$ cat src/rtl/serial_pkg.sv
// Shared definitions for the byte-serial responder: FSM encodings, UART
// framing constants and a ceil-log2 helper used to size counters/pointers.
package serial_pkg;

  // TX and RX FSM state encodings (shared by both machines)
  localparam logic [1:0] ST_IDLE  = 2'd0;
  localparam logic [1:0] ST_START = 2'd1;
  localparam logic [1:0] ST_DATA  = 2'd2;
  localparam logic [1:0] ST_STOP  = 2'd3;

  localparam int UART_DATA_BITS = 8;

  // Ceil(log2(v)); callers only use v >= 2
  function automatic int clog2(input int v);
    int r;
    r = 0;
    while ((1 << r) < v) r++;
    return r;
  endfunction

endpackage

$ cat src/rtl/serial_fifo.sv
// Synchronous show-ahead FIFO. Pointers carry one extra wrap bit so that
// full and empty are distinguishable without a separate counter.
module serial_fifo
  import serial_pkg::*;
#(
  parameter int WIDTH = 8,
  parameter int DEPTH = 8
) (
  input  logic             clock,
  input  logic             reset,
  input  logic             push,
  input  logic             pop,
  input  logic [WIDTH-1:0] din,
  output logic [WIDTH-1:0] head,
  output logic             full,
  output logic             empty
);

  localparam int AW = clog2(DEPTH);

  logic [AW:0]      r_wptr;
  logic [AW:0]      r_rptr;
  logic [WIDTH-1:0] r_mem [DEPTH];
  logic             w_push_ok;
  logic             w_pop_ok;

  // Full/empty are evaluated on the current pointers, so a push into a full
  // FIFO is dropped even if a pop happens in the same cycle, and a pop from
  // an empty FIFO is ignored even if a push happens in the same cycle.
  assign full      = (r_wptr[AW] != r_rptr[AW]) && (r_wptr[AW-1:0] == r_rptr[AW-1:0]);
  assign empty     = (r_wptr == r_rptr);
  assign w_push_ok = push && !full;
  assign w_pop_ok  = pop && !empty;

  // Head reads as zero while empty so the consumer never sees stale data
  assign head = empty ? '0 : r_mem[r_rptr[AW-1:0]];

  // Pointer update; the extra MSB makes them wrap modulo 2*DEPTH
  always_ff @(posedge clock or posedge reset) begin
    if (reset) begin
      r_wptr <= '0;
      r_rptr <= '0;
    end else begin
      if (w_push_ok) r_wptr <= r_wptr + 1'b1;
      if (w_pop_ok)  r_rptr <= r_rptr + 1'b1;
    end
  end

  // Storage write; contents need no reset since empty masks the head
  always_ff @(posedge clock) begin
    if (w_push_ok) r_mem[r_wptr[AW-1:0]] <= din;
  end

endmodule

$ cat src/rtl/serial_port_responder.sv
// Device side of the processor byte-serial interface. Processor writes go
// through a TX FIFO into a UART 8N1 transmitter; the UART RX line is
// synchronized, deserialized and queued in an RX FIFO for processor reads.
// Optional feature macro: SERIAL_LOOPBACK_EN (adds loopback_in, which routes
// the internal TX line into the receiver and parks uart_tx_out high).
module serial_port_responder
  import serial_pkg::*;
#(
  parameter int CLKS_PER_BIT = 16,
  parameter int FIFO_DEPTH   = 8
) (
  input  logic       clock,
  input  logic       reset,
`ifdef SERIAL_LOOPBACK_EN
  input  logic       loopback_in,
`endif
  input  logic [7:0] serial_wdata_in,
  input  logic       serial_wren_in,
  output logic       serial_ready_out,
  input  logic       serial_rden_in,
  output logic [7:0] serial_rdata_out,
  output logic       serial_valid_out,
  input  logic       uart_rx_in,
  output logic       uart_tx_out,
  output logic       tx_overflow_out,
  output logic       rx_overrun_out,
  output logic       rx_frame_err_out
);

  localparam int             BW        = clog2(CLKS_PER_BIT);
  localparam logic [BW-1:0]  BAUD_LAST = BW'(CLKS_PER_BIT - 1);
  localparam logic [BW-1:0]  BAUD_HALF = BW'(CLKS_PER_BIT / 2 - 1);
  localparam logic [2:0]     BIT_LAST  = 3'(UART_DATA_BITS - 1);

  // TX path
  logic       w_tx_full;
  logic       w_tx_empty;
  logic [7:0] w_tx_head;
  logic       w_tx_pop;
  logic       w_tx_baud_end;
  logic       w_tx_line;
  logic [1:0] r_tx_state;
  logic [BW-1:0] r_tx_baud;
  logic [2:0] r_tx_bit;
  logic [7:0] r_tx_shift;

  // RX path
  logic       w_rx_src;
  logic       w_rx_bit;
  logic       w_rx_full;
  logic       w_rx_empty;
  logic       w_rx_push;
  logic       w_rx_stop_smp;
  logic       w_rx_baud_end;
  logic [1:0] r_rx_sync;
  logic [1:0] r_rx_state;
  logic [BW-1:0] r_rx_baud;
  logic [2:0] r_rx_bit;
  logic [7:0] r_rx_shift;
  logic       r_rx_wait;

  // Sticky error flags
  logic r_tx_ovf;
  logic r_rx_ovr;
  logic r_rx_ferr;

  // ---------------------------------------------------------------- TX ----

  serial_fifo #(.WIDTH(8), .DEPTH(FIFO_DEPTH)) u_tx_fifo (
    .clock (clock),
    .reset (reset),
    .push  (serial_wren_in),
    .pop   (w_tx_pop),
    .din   (serial_wdata_in),
    .head  (w_tx_head),
    .full  (w_tx_full),
    .empty (w_tx_empty)
  );

  assign serial_ready_out = !w_tx_full;
  assign w_tx_baud_end    = (r_tx_baud == BAUD_LAST);

  // Pop when idle, or at the end of a stop bit so queued bytes go out with
  // no idle gap between frames.
  assign w_tx_pop = !w_tx_empty &&
                    ((r_tx_state == ST_IDLE) ||
                     (r_tx_state == ST_STOP && w_tx_baud_end));

  // Line level decoded straight from state so reset forces it high at once
  always_comb begin
    w_tx_line = 1'b1;
    case (r_tx_state)
      ST_START: w_tx_line = 1'b0;
      ST_DATA:  w_tx_line = r_tx_shift[r_tx_bit];
      default:  w_tx_line = 1'b1;
    endcase
  end

  // TX framing FSM: start bit, 8 data bits LSB-first, stop bit
  always_ff @(posedge clock or posedge reset) begin
    if (reset) begin
      r_tx_state <= ST_IDLE;
      r_tx_baud  <= '0;
      r_tx_bit   <= '0;
      r_tx_shift <= '0;
    end else begin
      case (r_tx_state)
        ST_IDLE: begin
          r_tx_baud <= '0;
          r_tx_bit  <= '0;
          if (!w_tx_empty) begin
            r_tx_shift <= w_tx_head;
            r_tx_state <= ST_START;
          end
        end
        ST_START: begin
          if (w_tx_baud_end) begin
            r_tx_baud  <= '0;
            r_tx_state <= ST_DATA;
          end else begin
            r_tx_baud <= r_tx_baud + 1'b1;
          end
        end
        ST_DATA: begin
          if (w_tx_baud_end) begin
            r_tx_baud <= '0;
            if (r_tx_bit == BIT_LAST) begin
              r_tx_bit   <= '0;
              r_tx_state <= ST_STOP;
            end else begin
              r_tx_bit <= r_tx_bit + 1'b1;
            end
          end else begin
            r_tx_baud <= r_tx_baud + 1'b1;
          end
        end
        default: begin
          if (w_tx_baud_end) begin
            r_tx_baud <= '0;
            if (!w_tx_empty) begin
              r_tx_shift <= w_tx_head;
              r_tx_state <= ST_START;
            end else begin
              r_tx_state <= ST_IDLE;
            end
          end else begin
            r_tx_baud <= r_tx_baud + 1'b1;
          end
        end
      endcase
    end
  end

  // ------------------------------------------------------ loopback mux ----

`ifdef SERIAL_LOOPBACK_EN
  assign w_rx_src    = loopback_in ? w_tx_line : uart_rx_in;
  assign uart_tx_out = loopback_in ? 1'b1 : w_tx_line;
`else
  assign w_rx_src    = uart_rx_in;
  assign uart_tx_out = w_tx_line;
`endif

  // ---------------------------------------------------------------- RX ----

  // Two-flop synchronizer; resets to the idle-high level
  always_ff @(posedge clock or posedge reset) begin
    if (reset) r_rx_sync <= 2'b11;
    else       r_rx_sync <= {r_rx_sync[0], w_rx_src};
  end

  assign w_rx_bit      = r_rx_sync[1];
  assign w_rx_baud_end = (r_rx_baud == BAUD_LAST);
  assign w_rx_stop_smp = (r_rx_state == ST_STOP) && !r_rx_wait && w_rx_baud_end;
  assign w_rx_push     = w_rx_stop_smp && w_rx_bit;

  // RX framing FSM; after a bad stop bit it parks in STOP until the line idles
  always_ff @(posedge clock or posedge reset) begin
    if (reset) begin
      r_rx_state <= ST_IDLE;
      r_rx_baud  <= '0;
      r_rx_bit   <= '0;
      r_rx_shift <= '0;
      r_rx_wait  <= 1'b0;
    end else begin
      case (r_rx_state)
        ST_IDLE: begin
          r_rx_baud <= '0;
          r_rx_bit  <= '0;
          if (!w_rx_bit) r_rx_state <= ST_START;
        end
        ST_START: begin
          if (r_rx_baud == BAUD_HALF) begin
            r_rx_baud  <= '0;
            r_rx_state <= w_rx_bit ? ST_IDLE : ST_DATA;
          end else begin
            r_rx_baud <= r_rx_baud + 1'b1;
          end
        end
        ST_DATA: begin
          if (w_rx_baud_end) begin
            r_rx_baud  <= '0;
            r_rx_shift <= {w_rx_bit, r_rx_shift[7:1]};
            if (r_rx_bit == BIT_LAST) begin
              r_rx_bit   <= '0;
              r_rx_state <= ST_STOP;
            end else begin
              r_rx_bit <= r_rx_bit + 1'b1;
            end
          end else begin
            r_rx_baud <= r_rx_baud + 1'b1;
          end
        end
        default: begin
          if (r_rx_wait) begin
            if (w_rx_bit) begin
              r_rx_wait  <= 1'b0;
              r_rx_state <= ST_IDLE;
            end
          end else if (w_rx_baud_end) begin
            r_rx_baud <= '0;
            if (w_rx_bit) r_rx_state <= ST_IDLE;
            else          r_rx_wait  <= 1'b1;
          end else begin
            r_rx_baud <= r_rx_baud + 1'b1;
          end
        end
      endcase
    end
  end

  serial_fifo #(.WIDTH(8), .DEPTH(FIFO_DEPTH)) u_rx_fifo (
    .clock (clock),
    .reset (reset),
    .push  (w_rx_push),
    .pop   (serial_rden_in),
    .din   (r_rx_shift),
    .head  (serial_rdata_out),
    .full  (w_rx_full),
    .empty (w_rx_empty)
  );

  assign serial_valid_out = !w_rx_empty;

  // Sticky error flags, cleared only by reset
  always_ff @(posedge clock or posedge reset) begin
    if (reset) begin
      r_tx_ovf  <= 1'b0;
      r_rx_ovr  <= 1'b0;
      r_rx_ferr <= 1'b0;
    end else begin
      if (serial_wren_in && w_tx_full)  r_tx_ovf  <= 1'b1;
      if (w_rx_push && w_rx_full)       r_rx_ovr  <= 1'b1;
      if (w_rx_stop_smp && !w_rx_bit)   r_rx_ferr <= 1'b1;
    end
  end

  assign tx_overflow_out  = r_tx_ovf;
  assign rx_overrun_out   = r_rx_ovr;
  assign rx_frame_err_out = r_rx_ferr;

endmodule

$ cat config.mk
export PLATFORM = asap7
export DESIGN_NAME = serial_port_responder
export DESIGN_NICKNAME = d
export VERILOG_FILES = /design/src/rtl/serial_pkg.sv /design/src/rtl/serial_fifo.sv /design/src/rtl/serial_port_responder.sv
export SDC_FILE = /design/constraint.sdc
export NUM_CORES = 1
export LEC_CHECK = 0
export ABC_AREA = 1
export BUFFER_PORTS_ARGS = -buffer_cell BUFx3_ASAP7_75t_R
export CAP_MARGIN = 20
export CORE_ASPECT_RATIO = 0.9
export CORE_UTILIZATION = 45
export CORNER = TC
export DETAILED_ROUTE_END_ITERATION = 16
export PLACE_DENSITY = 0.75
export SYNTH_ARGS = -nofsm -noshare
export SYNTH_HDL_FRONTEND = slang
export SYNTH_SLANG_ARGS = --single-unit
$ cat constraint.sdc
# times in ps, capacitances in fF
create_clock -name clock -period 340 [get_ports clock]
set_input_delay 0 -clock clock [delete_from_list [all_inputs] [get_ports clock]]
set_output_delay 0 -clock clock [all_outputs]
set_load 5 [all_outputs]
$ cat asap7_excerpts/config.mk
# Excerpt of asap7/config.mk
# The design's config.mk overrides what is set with ?=.
export DONT_USE_CELLS          = *x1p*_ASAP7* *xp*_ASAP7*
export DONT_USE_CELLS          += SDF* ICG*
export IO_PLACER_H             ?= M4
export IO_PLACER_V             ?= M5
export PLACE_DENSITY ?= 0.60
export MIN_ROUTING_LAYER       ?= M2
export MIN_CLK_ROUTING_LAYER   ?= M4
export MAX_ROUTING_LAYER       ?= M7
$ cat asap7_excerpts/tech.lef
# Excerpt of asap7/lef/asap7_tech_1x_201209.lef
LAYER M1
  TYPE ROUTING ;
  DIRECTION VERTICAL ;
  PITCH 0.036 ;
  WIDTH 0.018 ;
END M1
LAYER M2
  TYPE ROUTING ;
  DIRECTION HORIZONTAL ;
  WIDTH 0.018 ;
  PITCH 0.045 0.036 ;
END M2
LAYER M3
  TYPE ROUTING ;
  DIRECTION VERTICAL ;
  PITCH 0.036 ;
  WIDTH 0.018 ;
END M3
LAYER M4
  TYPE ROUTING ;
  DIRECTION HORIZONTAL ;
  PITCH 0.048 ;
  WIDTH 0.024 ;
END M4
LAYER M5
  TYPE ROUTING ;
  DIRECTION VERTICAL ;
  PITCH 0.048 ;
  WIDTH 0.024 ;
END M5
LAYER M6
  TYPE ROUTING ;
  DIRECTION HORIZONTAL ;
  PITCH 0.064 ;
  WIDTH 0.032 ;
END M6
LAYER M7
  TYPE ROUTING ;
  DIRECTION VERTICAL ;
  PITCH 0.064 ;
  WIDTH 0.032 ;
  TYPE ROUTING ;
  DIRECTION VERTICAL ;
END M7
# Excerpt of asap7/lef/asap7sc7p5t_28_R_1x_220121a.lef
SITE asap7sc7p5t
  CLASS CORE ;
  SIZE 0.054 BY 0.270 ;
END asap7sc7p5t
$ cat asap7_excerpts/setRC.tcl
# Excerpt of asap7/setRC.tcl
# kohm/um and fF/um, for estimates until the routed wires are extracted.
set_layer_rc -layer M2 -resistance 4.62311E-02 -capacitance 1.84542E-01
set_layer_rc -layer M3 -resistance 3.63251E-02 -capacitance 1.53955E-01
set_layer_rc -layer M4 -resistance 2.03083E-02 -capacitance 1.89434E-01
set_layer_rc -layer M5 -resistance 1.93005E-02 -capacitance 1.71593E-01
set_layer_rc -layer M6 -resistance 1.18619E-02 -capacitance 1.76146E-01
set_layer_rc -layer M7 -resistance 1.25311E-02 -capacitance 1.47030E-01
set_wire_rc -signal -resistance 3.23151E-02 -capacitance 1.73323E-01
set_wire_rc -clock -resistance 5.13971E-02 -capacitance 1.44549E-01
$ cat asap7_excerpts/cells.lib
/* Parts of the Liberty data used for synthesis and timing (excerpt, values as in the source).
   Cells: for some kinds of gate, the type with the most total area after synthesis of the first
   run. It also covers part of the worst setup path after layout of the first run. Delay tables are
   given for some arcs of that path. Units and nominal conditions, the same in each file, are given
   once. Everything else is left out. */
/* asap7/lib/NLDM/asap7sc7p5t_AO_RVT_TT_nldm_211120.lib.gz */
library (asap7sc7p5t_AO_RVT_TT_nldm_211120) {
  delay_model : table_lookup;
  capacitive_load_unit (1,ff);
  leakage_power_unit : "1pW";
  time_unit : "1ps";
  voltage_unit : "1V";
  nom_temperature : 25;
  nom_voltage : 0.7;
  operating_conditions (PVT_0P7V_25C) {
    process : 1;
    temperature : 25;
    voltage : 0.7;
  }
  lu_table_template (delay_template_7x7_x1) {
    variable_1 : input_net_transition;
    variable_2 : total_output_net_capacitance;
  }
  cell (AO21x1_ASAP7_75t_R) {
    area : 0.08748;
    leakage_power () {
      value : 121.333;
    }
    pin (Y) {
      direction : output;
      function : "(A1 * A2) + (B)";
    }
    pin (A1) {
      direction : input;
      capacitance : 0.556025;
      rise_capacitance : 0.556025;
      fall_capacitance : 0.547479;
    }
    pin (A2) {
      direction : input;
      capacitance : 0.57002;
      rise_capacitance : 0.57002;
      fall_capacitance : 0.56961;
    }
    pin (B) {
      direction : input;
      capacitance : 0.570737;
      rise_capacitance : 0.56451;
      fall_capacitance : 0.570737;
    }
  }
  cell (AOI21x1_ASAP7_75t_R) {
    area : 0.11664;
    pin (Y) {
      direction : output;
      function : "(!A1 * !B) + (!A2 * !B)";
      timing () {
        related_pin : "A2";
        timing_sense : negative_unate;
        timing_type : combinational;
        cell_rise (delay_template_7x7_x1) {
          index_1 ("5, 10, 20, 40, 80, 160, 320");
          index_2 ("0.36, 0.72, 1.44, 2.88, 5.76, 11.52, 23.04");
          values ( \
            "8.81627, 10.2534, 13.0825, 18.6841, 29.846, 52.1161, 96.6249", \
            "10.205, 11.6247, 14.4887, 20.0967, 31.2791, 53.5571, 98.0454", \
            "12.4691, 14.1163, 17.1697, 22.8172, 33.9947, 56.2696, 100.784", \
            "15.6743, 17.6764, 21.3561, 27.8388, 39.3208, 61.6117, 106.311", \
            "20.0445, 22.7222, 27.3163, 35.4464, 48.9634, 72.4076, 117.14", \
            "26.1347, 29.6034, 35.6474, 46.218, 63.007, 91.2883, 138.723", \
            "35.3782, 39.8761, 47.9934, 61.3944, 83.2175, 118.549, 175.997" \
          );
        }
      }
    }
    pin (A1) {
      direction : input;
      capacitance : 1.11252;
      rise_capacitance : 1.09883;
      fall_capacitance : 1.11252;
    }
    pin (A2) {
      direction : input;
      capacitance : 0.963289;
      rise_capacitance : 0.963289;
      fall_capacitance : 0.962465;
    }
    pin (B) {
      direction : input;
      capacitance : 1.13437;
      rise_capacitance : 1.13437;
      fall_capacitance : 1.1324;
    }
  }
}
/* asap7/lib/NLDM/asap7sc7p5t_INVBUF_RVT_TT_nldm_220122.lib.gz */
library (asap7sc7p5t_INVBUF_RVT_TT_nldm_211120) {
  lu_table_template (delay_template_7x7_x1) {
    variable_1 : input_net_transition;
    variable_2 : total_output_net_capacitance;
  }
  cell (BUFx6f_ASAP7_75t_R) {
    area : 0.1458;
    pin (Y) {
      direction : output;
      function : "A";
      timing () {
        related_pin : "A";
        timing_sense : positive_unate;
        timing_type : combinational;
        cell_rise (delay_template_7x7_x1) {
          index_1 ("5, 10, 20, 40, 80, 160, 320");
          index_2 ("2.88, 5.76, 11.52, 23.04, 46.08, 92.16, 184.32");
          values ( \
            "14.6889, 17.1104, 21.3629, 29.3102, 44.8283, 75.684, 137.297", \
            "16.4199, 18.8364, 23.095, 31.0416, 46.5694, 77.4367, 139.047", \
            "19.7255, 22.1322, 26.3731, 34.3126, 49.7557, 80.5637, 142.182", \
            "24.7103, 27.1907, 31.4782, 39.4574, 54.9336, 85.8037, 147.427", \
            "31.5073, 34.1041, 38.4662, 46.4557, 61.9693, 92.7839, 154.335", \
            "40.4254, 43.3018, 47.886, 55.9021, 71.342, 102.21, 164.215", \
            "51.7087, 55.0676, 60.1395, 68.4044, 83.7605, 114.497, 176.085" \
          );
        }
      }
    }
    pin (A) {
      direction : input;
      capacitance : 1.20287;
      rise_capacitance : 1.20169;
      fall_capacitance : 1.20287;
    }
  }
  cell (INVx1_ASAP7_75t_R) {
    area : 0.04374;
    leakage_power () {
      value : 51.1588;
    }
    pin (Y) {
      direction : output;
      function : "!A";
    }
    pin (A) {
      direction : input;
      capacitance : 0.619928;
      rise_capacitance : 0.619928;
      fall_capacitance : 0.619647;
    }
  }
  cell (INVx4_ASAP7_75t_R) {
    area : 0.08748;
    pin (Y) {
      direction : output;
      function : "!A";
      timing () {
        related_pin : "A";
        timing_sense : negative_unate;
        timing_type : combinational;
        cell_fall (delay_template_7x7_x1) {
          index_1 ("5, 10, 20, 40, 80, 160, 320");
          index_2 ("2.88, 5.76, 11.52, 23.04, 46.08, 92.16, 184.32");
          values ( \
            "5.77387, 8.1719, 12.8876, 22.3056, 41.0858, 78.6737, 153.832", \
            "7.3937, 9.92727, 14.6436, 24.0479, 42.7903, 80.4096, 155.504", \
            "9.68742, 13.0611, 18.2537, 27.7135, 46.4989, 84.037, 159.265", \
            "12.6876, 17.405, 24.3913, 34.9901, 53.5655, 91.2315, 166.59", \
            "16.5167, 23.0462, 32.7445, 46.9008, 68.0923, 105.41, 180.271", \
            "21.3209, 30.2569, 43.6063, 62.9161, 92.1205, 134.655, 209.699", \
            "26.8802, 39.1896, 57.7266, 84.6504, 124.323, 182.389, 268.219" \
          );
        }
      }
    }
    pin (A) {
      direction : input;
      capacitance : 2.33645;
      rise_capacitance : 2.3361;
      fall_capacitance : 2.33645;
    }
  }
}
/* asap7/lib/NLDM/asap7sc7p5t_OA_RVT_TT_nldm_211120.lib.gz */
library (asap7sc7p5t_OA_RVT_TT_nldm_211120) {
  cell (OAI21x1_ASAP7_75t_R) {
    area : 0.11664;
    leakage_power () {
      value : 140.085;
    }
    pin (Y) {
      direction : output;
      function : "(!A1 * !A2) + (!B)";
    }
    pin (A1) {
      direction : input;
      capacitance : 1.1124;
      rise_capacitance : 1.1124;
      fall_capacitance : 1.09705;
    }
    pin (A2) {
      direction : input;
      capacitance : 0.952497;
      rise_capacitance : 0.952497;
      fall_capacitance : 0.952422;
    }
    pin (B) {
      direction : input;
      capacitance : 1.25069;
      rise_capacitance : 1.24855;
      fall_capacitance : 1.25069;
    }
  }
}
/* asap7/lib/NLDM/asap7sc7p5t_SEQ_RVT_TT_nldm_220123.lib */
library (asap7sc7p5t_SEQ_RVT_TT_nldm_220123) {
  cell (DFFHQNx1_ASAP7_75t_R) {
    area : 0.2916;
    leakage_power () {
      value : 229.737;
    }
    pin (QN) {
      direction : output;
      function : "IQN";
    }
    pin (CLK) {
      direction : input;
      capacitance : 0.474736;
      rise_capacitance : 0.474467;
      fall_capacitance : 0.474736;
    }
    pin (D) {
      direction : input;
      capacitance : 0.558822;
      rise_capacitance : 0.558822;
      fall_capacitance : 0.555706;
    }
    ff (IQN,IQNN) {
      clocked_on : "CLK";
      next_state : "!D";
    }
  }
}
/* asap7/lib/NLDM/asap7sc7p5t_SIMPLE_RVT_TT_nldm_211120.lib.gz */
library (asap7sc7p5t_SIMPLE_RVT_TT_nldm_211120) {
  cell (NAND3x1_ASAP7_75t_R) {
    area : 0.16038;
    leakage_power () {
      value : 116.986;
    }
    pin (Y) {
      direction : output;
      function : "(!A) + (!B) + (!C)";
    }
    pin (A) {
      direction : input;
      capacitance : 1.29358;
      rise_capacitance : 1.29249;
      fall_capacitance : 1.29358;
    }
    pin (B) {
      direction : input;
      capacitance : 1.26033;
      rise_capacitance : 1.26033;
      fall_capacitance : 1.20717;
    }
    pin (C) {
      direction : input;
      capacitance : 1.208;
      rise_capacitance : 1.208;
      fall_capacitance : 1.14982;
    }
  }
}
### The excerpt's cells in the synthesized netlist of the first run

Instances and area
* DFFHQNx1: number 128, total area 37.325 sq um
* OAI21x1: number 190, total area 22.162 sq um
* NAND3x1: number 91, total area 14.595 sq um
* AO21x1: number 110, total area 9.623 sq um
* INVx1: number 190, total area 8.311 sq um
* AOI21x1: number 15, total area 1.750 sq um
* BUFx6f: number 12, total area 1.750 sq um
* types not in the excerpt (28): number 434, total area 59.370 sq um
* all cells: number 1170, total area 154.883 sq um

### Cell delays on the worst setup path of the routed design of the first run

Loads are pin plus wire capacitance. Wire resistance can move a delay away from a plain table lookup.

* path kind: reg-to-output
* clock arrival at the launching flip-flop: 89.1 ps

Arc by arc
* DFFASRHQNx1: timing arc CLK to QN, edge in and out rise to rise, wire delay to the input 0.0 ps, input slew 21.2 ps, load 3.15 fF, arc delay 71.7 ps, output arrival 160.8 ps
* BUFx6f: timing arc A to Y, edge in and out rise to rise, wire delay to the input 0.2 ps, input slew 42.1 ps, load 9.20 fF, arc delay 28.6 ps, output arrival 189.5 ps
* INVx4: timing arc A to Y, edge in and out rise to fall, wire delay to the input 4.0 ps, input slew 23.7 ps, load 13.03 fF, arc delay 18.7 ps, output arrival 212.2 ps
* AO21x1: timing arc B to Y, edge in and out fall to fall, wire delay to the input 5.1 ps, input slew 32.7 ps, load 0.64 fF, arc delay 27.0 ps, output arrival 244.3 ps
* AO21x1: timing arc B to Y, edge in and out fall to fall, wire delay to the input 0.0 ps, input slew 9.6 ps, load 1.42 fF, arc delay 24.8 ps, output arrival 269.2 ps
* AO21x1: timing arc A2 to Y, edge in and out fall to fall, wire delay to the input 0.2 ps, input slew 14.8 ps, load 1.30 fF, arc delay 24.1 ps, output arrival 293.5 ps
* AOI21x1: timing arc A2 to Y, edge in and out fall to rise, wire delay to the input 0.2 ps, input slew 15.1 ps, load 1.09 fF, arc delay 14.4 ps, output arrival 308.1 ps
* BUFx3: timing arc A to Y, edge in and out rise to rise, wire delay to the input 0.2 ps, input slew 24.3 ps, load 5.10 fF, arc delay 26.9 ps, output arrival 335.2 ps

* data arrival time: 335.6 ps
* data required time: 340.0 ps
* path slack: 4.4 ps

==> metrics.yaml, run 1 <==
end_kind: "output port"
grt_overflow: 0
hold_viol_final: 0
finalCritPeriodShare_pct: 98.71
grtUsageTotal_pct: 8.350
synthCells: 1170
start_util_pct: 45.98
synthXorXnorAreaFrac_pct: 2.645
power.leakage_nw: 139.3
tightest_slew_ps: 129.7
drc: 0
synth_largest_area_cell: "DFFHQNx1"
setup_viol: 0
path_max_fanout: 16
fill_cells: 1593
wire_per_inst_um: 2.010
portBuffers: 26
synth_comb_area_leader: "compound AO/OA/AOI/OAI gates"
htreeDepth: 4
finalNetCount: 1302
yosys_most_used_dff: "DFFHQNx1"
diodes: 0
fin_util_pct: 50.77
m4_usage_pct: 1.931
synth-adder-area-share_pct: 0
r2r_start: "u_rx_fifo.r_rptr[1]$_DFFE_PP0P_"
path_class: "register to output port"
synth_compound_area_share_pct: 27.10
worst_ep_arrival_time_ps: 336
ant_nets: 0
path_cells: "BUFx6f > INVx4 > AO21x1 > AO21x1 > AO21x1 > AOI21x1 > BUFx3"
synth_top_area_share_pct: 24.10
synth_common_cells: "INVx1, OAI21x1, DFFHQNx1"
outcome: "complete, no violations"
worstSetupStartpointType: "register"
first_iter_violations: 209
hold_depth: 6
core_sq_um: 336.9
worst-r2r-cell-count: 7
seqCellArea_sq_um: 58.55
reg2reg_slack_ps: 18
clk_latency_ps: 89
drive_above_1_share_pct: 19.89
first_pass_iters: 4
maxCapViolCount: 0
slowest_stage: "DFFASRHQNx1"
yosys.area_share.simple_pct: 21.91
cts_tree: "done"
grt_pass1_vias: 9047
avgSynthCellArea_sq_um: 0.1324
top_usage_layer: "M2"
rsz0062_at_grt: "yes"
numCtsBuffers: 17
route.m3.wl_mm: 1.448
min_to: "tx_overflow_out$_DFFE_PP0P_"
reg2reg_to: "u_rx_fifo.r_mem[3][2]$_DFFE_PP_"
hold_start: "serial_wren_in"
synth_seq_cells: 184
synthArstFlopShare_pct: 30.43
yosysWarnings: 1
skew_ps: 9.362
synth_cell_types: 35
wl_mm: 2.874
viasPerCell: 7.043
required_ps: 340
fp-row-count: 64
fin_area_sq_um: 171.0
drv_slew: 0
grt_pass1_wl_mm: 4.585
ios: 27
synthTopCellsByArea: "DFFHQNx1, OAI21x1, DFFASRHQNx1"
clkTransAtPathRegs_ps: 21
dpl.hpwl_mm: 1.965
relSlewSlack_pct: 59.47
clockRootBuffer: "BUFx4"
hp-class: "input pin to register"
dieHeight_um: 19.60
cpMostUsedCell: "AO21x1"
synthToLayoutAreaGrowth_pct: 10.43
fin_crit_ps: 335.6
power.density_mw_per_mm2: 16060
clk_path_buf_depth: 2
yosysSeqAreaShare_pct: 37.80
grt_start_max_net_pins: 35
die_x_um: 21.56
hold_ws_ps: 2.599
netlist_area_sq_um: 154.9
vias: 10070
multi_input_area_sq_um: 80.15
wl_m4_um: 287
cts_num_sinks: 184
wl_m2_mm: 1.099
die_area_sq_um: 422.5
use_m3_pct: 16.75
grt_util_m2_pct: 20.56
ir_drop_mv: 5.523
gp_congestion: 0.5751
placed_cell_area_sq_um: 159.8
timing.fmax_mhz: 2980
critPathMaxStageDelay_ps: 72
flip-flops by register name, indices dropped and copies added (netlist names), 3 cells and up:
| register | count |
|---|---|
| u_tx_fifo.r_rptr | 4 |
| r_tx_shift | 8 |
| u_rx_fifo.r_wptr | 4 |
| u_rx_fifo.r_rptr | 4 |
| u_rx_fifo.r_mem | 64 |
| r_tx_bit | 3 |
| r_tx_baud | 4 |
| u_tx_fifo.r_mem | 64 |
| u_tx_fifo.r_wptr | 4 |
| r_rx_bit | 3 |
| r_rx_shift | 8 |
| r_rx_baud | 4 |
stage by stage:
step	power (mW)	instances	TNS [ps]	setup slack (ps)
floorplan	1.965	1225	0	55.09
global placement	2.098	1337	0	34.96
detailed placement	2.108	1337	0	30.03
CTS	2.716	1423	0	0.6815
global route	2.835	1430	-12.70	-3.795
finish	2.747	1430	0	4.373
kinds of logic (layout without fill, tap and decap cells):
family,after synthesis,count (layout)
other,1,56
XOR/XNOR,25,25
AND/OR/NAND/NOR,296,297
buffers and inverters,278,354
AO/OA/AOI/OAI,386,386
flip-flops,184,184
per-layer routing:
layer / up-vias / part of all wire (%)
M7: - / 0
M1: 3954 / -
M3: 509 / 50
M2: 5571 / 38
M5: 0 / 1.3
M6: 0 / 0
M4: 38 / 10
worst max-delay path: cells and delay by family (launching register included):
kind	cells	cell delay, ps
flip-flops	1	72
buffers and inverters	3	74
AO/OA/AOI/OAI	4	90
repair_timing:
action / CTS / global route
setup endpoints to repair: 8 / 9
resized for setup: 11 / 9
hold buffers: 52 / 0
pin swaps: 0 / 1
endpoints found under the hold margin: 99 / 0
setup buffers: 1 / 3
gates cloned: 1 / 4
layout by cell type, fill, tap and decap left out, types with 2 or more instances in the layout:
cell type    instances
BUFx10              20
OR3x1               10
XOR2x2              16
NAND3x1             91
XNOR2x1              6
NOR2x2              13
BUFx4f               4
NAND2x2              4
OA21x2              42
BUFx4                3
AND2x2               5
NAND2x1            126
INVx3                2
BUFx6f              11
AO221x1             16
OAI22x1              8
BUFx3               61
TIEHIx1             56
AO21x1             110
BUFx2               56
NOR2x1              33
OR2x2                5
BUFx24               3
OAI21x1            190
AOI22x1              2
DFFASRHQNx1         56
XNOR2x2              3
AND3x1               7
AOI21x1             15
INVx2                5
DFFHQNx1           128
INVx1              187
report_power, final:
group          internal (mW)  switching [mW]  total, mW
registers              0.814          0.0574      0.871
logic                  0.499           0.782       1.28
clock network          0.361           0.234      0.594
how the worst max path moves through the flow:
| stage | end | start | cells past startpoint |
|---|---|---|---|
| after floorplan | u_rx_fifo.r_mem[0][0]$_DFFE_PP_ | r_rx_state[0]$_DFFE_PP0P_ | 8 |
| after global placement | serial_rdata_out[7] | u_rx_fifo.r_rptr[1]$_DFFE_PP0P_ | 7 |
| after detailed placement | u_rx_fifo.r_wptr[3]$_DFFE_PP0P_ | r_rx_baud[1]$_DFFE_PP0P_ | 6 |
| after CTS | serial_rdata_out[7] | u_rx_fifo.r_rptr[1]$_DFFE_PP0P_ | 7 |
| after global routing | serial_rdata_out[7] | u_rx_fifo.r_rptr[1]$_DFFE_PP0P_ | 7 |
| final | serial_rdata_out[7] | u_rx_fifo.r_rptr[1]$_DFFE_PP0P_ | 7 |
cell type report:
class / instances / area share (%)
inverter: 193 / 5.004
clock inverter: 2 / 0.08524
multi-input combinational: 708 / 46.86
tie: 56 / 1.432
tap: 128 / 2.182
clock buffer: 30 / 3.478
timing repair buffer: 129 / 6.726
sequential: 184 / 34.23
No activity file was read; power rests on OpenSTA's default activity.
==> run 2, diff against run 1 <==
Settings changed: CORE_ASPECT_RATIO 0.9 to 1.25, CORE_MARGIN set to 1.5.
==> metrics.yaml, run 2 (same netlist as run 1, synthesis figures left out) <==
outcome: "complete, no violations"
placed_cell_area_sq_um: 160.8
end_kind: "register"
fin_tns_setup_ps: 0
worstSetupStartpointType: "register"
numCtsBuffers: 17
required_ps: 408
clk_latency_ps: 88
clockRootBuffer: "BUFx4"
total_power_mw: 2.718
vias: 10030
drc: 0
grtUsageTotal_pct: 7.673
relSlewSlack_pct: 45.92
hp-class: "input pin to register"
path_class: "register to register"
grt_start_max_net_pins: 41
route.m3.wl_mm: 1.691
tightest_slew_ps: 173.0
grt_overflow: 0
timing.fmax_mhz: 3000
die_area_sq_um: 465.2
power.density_mw_per_mm2: 15790
fin_crit_ps: 333.3
cts_num_sinks: 184
gp_congestion: 0.5563
rsz0062_at_grt: "no"
fill_cells: 1624
wl_m2_mm: 1.013
first_iter_violations: 164
layout_commonest_cell: "OAI21x1"
placedCellCount: 1363
viasPerCell: 6.901
fp-row-count: 76
final_cells: 1454
diodes: 0
power.leakage_nw: 139.3
finalNetCount: 1304
die_x_um: 19.59
first_pass_iters: 4
dieHeight_um: 23.74
ant_nets: 0
hold_ws_ps: 7.780
wl_m4_um: 188
clkTransAtPathRegs_ps: 19
ir_drop_mv: 13.57
portBuffers: 26
clk_path_buf_depth: 2
fin_area_sq_um: 172.1
grt_pass1_vias: 9251
drive_above_1_share_pct: 19.89
path_max_fanout: 40
dpl.hpwl_mm: 2.066
synthToLayoutAreaGrowth_pct: 11.13
htreeDepth: 4
layout_common_cells: "OAI21x1, INVx1, DFFHQNx1"
start_util_pct: 45.53
worst_ep_arrival_time_ps: 402
wire_per_inst_um: 2.012
core_sq_um: 340.2
setup_viol: 0
finalCritPeriodShare_pct: 98.04
grt_pass1_wl_mm: 4.662
drv_slew: 0
ios: 27
hold_viol_final: 0
skew_ps: 6.524
wl_mm: 2.926
maxCapViolCount: 0
cts_tree: "done"
-- run 2: cell type report --
type	count	area, sq um	share of cell area [%]
Clock buffer	22	5.001	2.906
Clock inverter	8	1.443	0.8386
Inverter	193	8.573	4.981
Multi-Input combinational cell	707	80.00	46.48
Sequential cell	184	58.55	34.02
Tap cell	152	4.432	2.575
Tie cell	56	2.449	1.423
Timing Repair Buffer	132	11.66	6.777
-- run 2: power breakdown --
group | internal (mW) | leakage [nW] | switching, mW | total, mW
sequential | 0.813 | 37.2 | 0.0607 | 0.873
combinational | 0.493 | 93.4 | 0.771 | 1.26
clock | 0.326 | 8.69 | 0.255 | 0.581
total | 1.63 | 139 | 1.09 | 2.72
-- run 2: stage by stage --
step / setup slack, ps / utilization [%]
after detailed placement: 28.93 / 47.28
after global routing: 0.09479 / 50.60
after global placement: 33.97 / 47.28
final: 6.663 / 50.60
after floorplan: 55.09 / -
after CTS: 1.010 / 50.48
-- run 2: worst paths after layout --
kind | endpoint | slack [ps] | startpoint | cells past startpoint
max | u_rx_fifo.r_mem[5][4]$_DFFE_PP_ | 7 | u_rx_fifo.r_rptr[0]$_DFFE_PP0P_ | 7
min | u_tx_fifo.r_mem[5][2]$_DFFE_PP_ | 8 | serial_wdata_in[2] | 6
max reg2reg | u_rx_fifo.r_mem[5][4]$_DFFE_PP_ | 7 | u_rx_fifo.r_rptr[0]$_DFFE_PP0P_ | 7
min reg2reg | r_rx_sync[1]$_DFF_PP1_ | 46 | r_rx_sync[0]$_DFF_PP1_ | 1
max in group asynchronous | r_rx_shift[3]$_DFFE_PP0P_ | 215 | reset | 9
min in group asynchronous | r_rx_sync[0]$_DFF_PP1_ | 13 | reset | 8
-- run 2: critical path, cell delays in order, from the launching register on --
cell and delay (ps):
DFFASRHQNx1 71, BUFx3 28, XNOR2x1 29, NAND3x2 26
OAI21x1 27, BUFx10 42, OR2x2 54, OAI21x1 18
-- run 2: what timing repair did --
| action | CTS | global route |
|---|---|---|
| pin swaps | 0 | 1 |
| cloned | 0 | 1 |
| resized for setup | 10 | 7 |
| hold buffers | 55 | 0 |
| endpoints found under the setup margin | 9 | 9 |
| hold endpoints to repair | 109 | 0 |
| setup buffers | 3 | 2 |
-- run 2: routing by layer --
metal  GRT usage, %  part of all wire (%)
M3            18.26                    58
M6                0                     0
M5            1.154                   1.1
M4            1.562                   6.4
M7                0                     0
M2            15.77                    35
==> run 3, diff against run 2 <==
Settings changed: CORE_UTILIZATION 45 to 55, PLACE_DENSITY 0.75 to 0.86.
==> metrics.yaml, run 3 (same netlist as run 1, synthesis figures left out) <==
drc: 0
ant_nets: 0
path_max_fanout: 17
timing.fmax_mhz: 3008
worst_ep_arrival_time_ps: 397
layout_commonest_cell: "OAI21x1"
required_ps: 405
maxCapViolCount: 0
placedCellCount: 1350
path_buf_inv: 2
die_area_sq_um: 391.9
drv_slew: 0
hp-class: "input pin to register"
vias: 10150
pre_cts_ws_ps: 32.43
p_sw_share_pct: 39.64
r2r_start: "u_rx_fifo.r_rptr[0]$_DFFE_PP0P_"
cpMostUsedCell: "BUFx3"
wire_per_inst_um: 1.975
dpl.hpwl_mm: 1.990
fill_cells: 1299
slowest_stage: "DFFASRHQNx1"
ios: 27
critPathMaxStageDelay_ps: 70
finalNetCount: 1304
wl_mm: 2.848
numCtsBuffers: 17
portBuffers: 26
core_sq_um: 278.7
layout_common_cells: "OAI21x1, INVx1, DFFHQNx1"
outcome: "complete, no violations"
cts_num_sinks: 184
relSlewSlack_pct: 52.27
gp_congestion: 0.5772
die_x_um: 18.01
power.leakage_nw: 139.2
path_delay_family: "simple AND/OR/NAND/NOR gates"
first_iter_violations: 166
path_class: "register to register"
end_kind: "register"
setup_viol: 0
power.density_mw_per_mm2: 15740
clk_path_buf_depth: 2
grt_overflow: 0
final_cells: 1442
hold_viol_final: 0
clock_power_share_pct: 20.6
fin_area_sq_um: 171.2
finalCritPeriodShare_pct: 97.77
internal-power_mw: 1.626
start_util_pct: 55.58
viasPerCell: 7.037
cts_tree: "done"
worstSetupStartpointType: "register"
fp-row-count: 69
p_sw_mw: 1.068
synthToLayoutAreaGrowth_pct: 10.55
drive_above_1_share_pct: 20.02
grt_start_max_net_pins: 34
grt_pass1_vias: 9445
grtUsageTotal_pct: 8.891
path_cells: "BUFx3 > XNOR2x1 > NAND3x2 > BUFx3 > OAI21x1 > NOR2x2 > XNOR2x2"
seq_power_share_pct: 32.2
htreeDepth: 4
fin_tns_setup_ps: 0
grt_pass1_wl_mm: 4.609
rsz0062_at_grt: "yes"
clk_latency_ps: 87
dieHeight_um: 21.76
ir_drop_mv: 6.600
fin_crit_ps: 332.4
clkTransAtPathRegs_ps: 18
first_pass_iters: 4
comb_power_share_pct: 47.2
skew_ps: 6.396
hold_start: "serial_rden_in"
tightest_slew_ps: 152.7
crit_start: "u_rx_fifo.r_rptr[0]$_DFFE_PP0P_"
placed_cell_area_sq_um: 160.3
clockRootBuffer: "BUFx4"
diodes: 0
hold_ws_ps: 5.570
layout_setup_ws_ps: 7.571
## run 3: final timing paths
path                       slack [ps]  cells past startpoint                               to
min reg2reg                        47                      1           r_rx_sync[1]$_DFF_PP1_
min                                 6                      6  u_rx_fifo.r_rptr[2]$_DFFE_PP0P_
max reg2reg                         8                      7  u_rx_fifo.r_wptr[3]$_DFFE_PP0P_
max in group asynchronous         217                      7  u_tx_fifo.r_wptr[0]$_DFFE_PP0P_
max                                 8                      7  u_rx_fifo.r_wptr[3]$_DFFE_PP0P_
min in group asynchronous          15                      6        r_rx_shift[0]$_DFFE_PP0P_
## run 3: per-stage QoR
stage	total power, mW	utilization [%]
after floorplan	1.965	-
after global placement	2.091	57.52
after detailed placement	2.103	57.52
after CTS	2.677	61.12
after global routing	2.777	61.45
final	2.695	61.45
## run 3: metal layers
layer  routed length (um)  share of wire (%)  vias up  track usage (%)
M7                      0                  0        -                0
M6                      0                  0        0                0
M5                     40                1.4        0            1.552
M4                    247                8.7       38            1.836
M3                   1598                 56      502            20.25
M2                    961                 34     5649            19.05
M1                      -                  -     3959                -
## run 3: worst reg2reg max path, stage by stage, from the launching register on
cell and delay [ps]:
DFFASRHQNx1 70, BUFx3 28, XNOR2x1 26, NAND3x2 18, BUFx3 22, OAI21x1 40, NOR2x2 63, XNOR2x2 45
## run 3: what timing repair did
| item | 4_1_cts | 5_1_grt |
|---|---|---|
| pin swaps | 0 | 6 |
| setup buffers | 3 | 5 |
| cloned | 1 | 2 |
| gates resized for setup | 10 | 11 |
| endpoints found under the setup margin | 8 | 9 |
| endpoints found under the hold margin | 119 | 0 |
| hold buffers | 50 | 0 |
## run 3: layout make-up
class,instances,area [sq um],share of cell area [%]
tie cells,56,2.449,1.431
flip-flops and latches,184,58.55,34.20
well taps,138,4.024,2.350
clock inverters,7,0.8165,0.4768
repair buffers,132,11.63,6.795
multi-input cells,707,80.18,46.82
inverters,193,8.588,5.015
clock buffers,25,4.986,2.912
## run 3: power groups by stage
stage / clock (mW) / sequential (mW) / combinational [mW]
global placement: 0 / 0.889 / 1.20
CTS: 0.557 / 0.871 / 1.25
detailed placement: 0 / 0.891 / 1.21
finish: 0.555 / 0.869 / 1.27
global route: 0.576 / 0.874 / 1.33
floorplan: 0 / 0.881 / 1.08
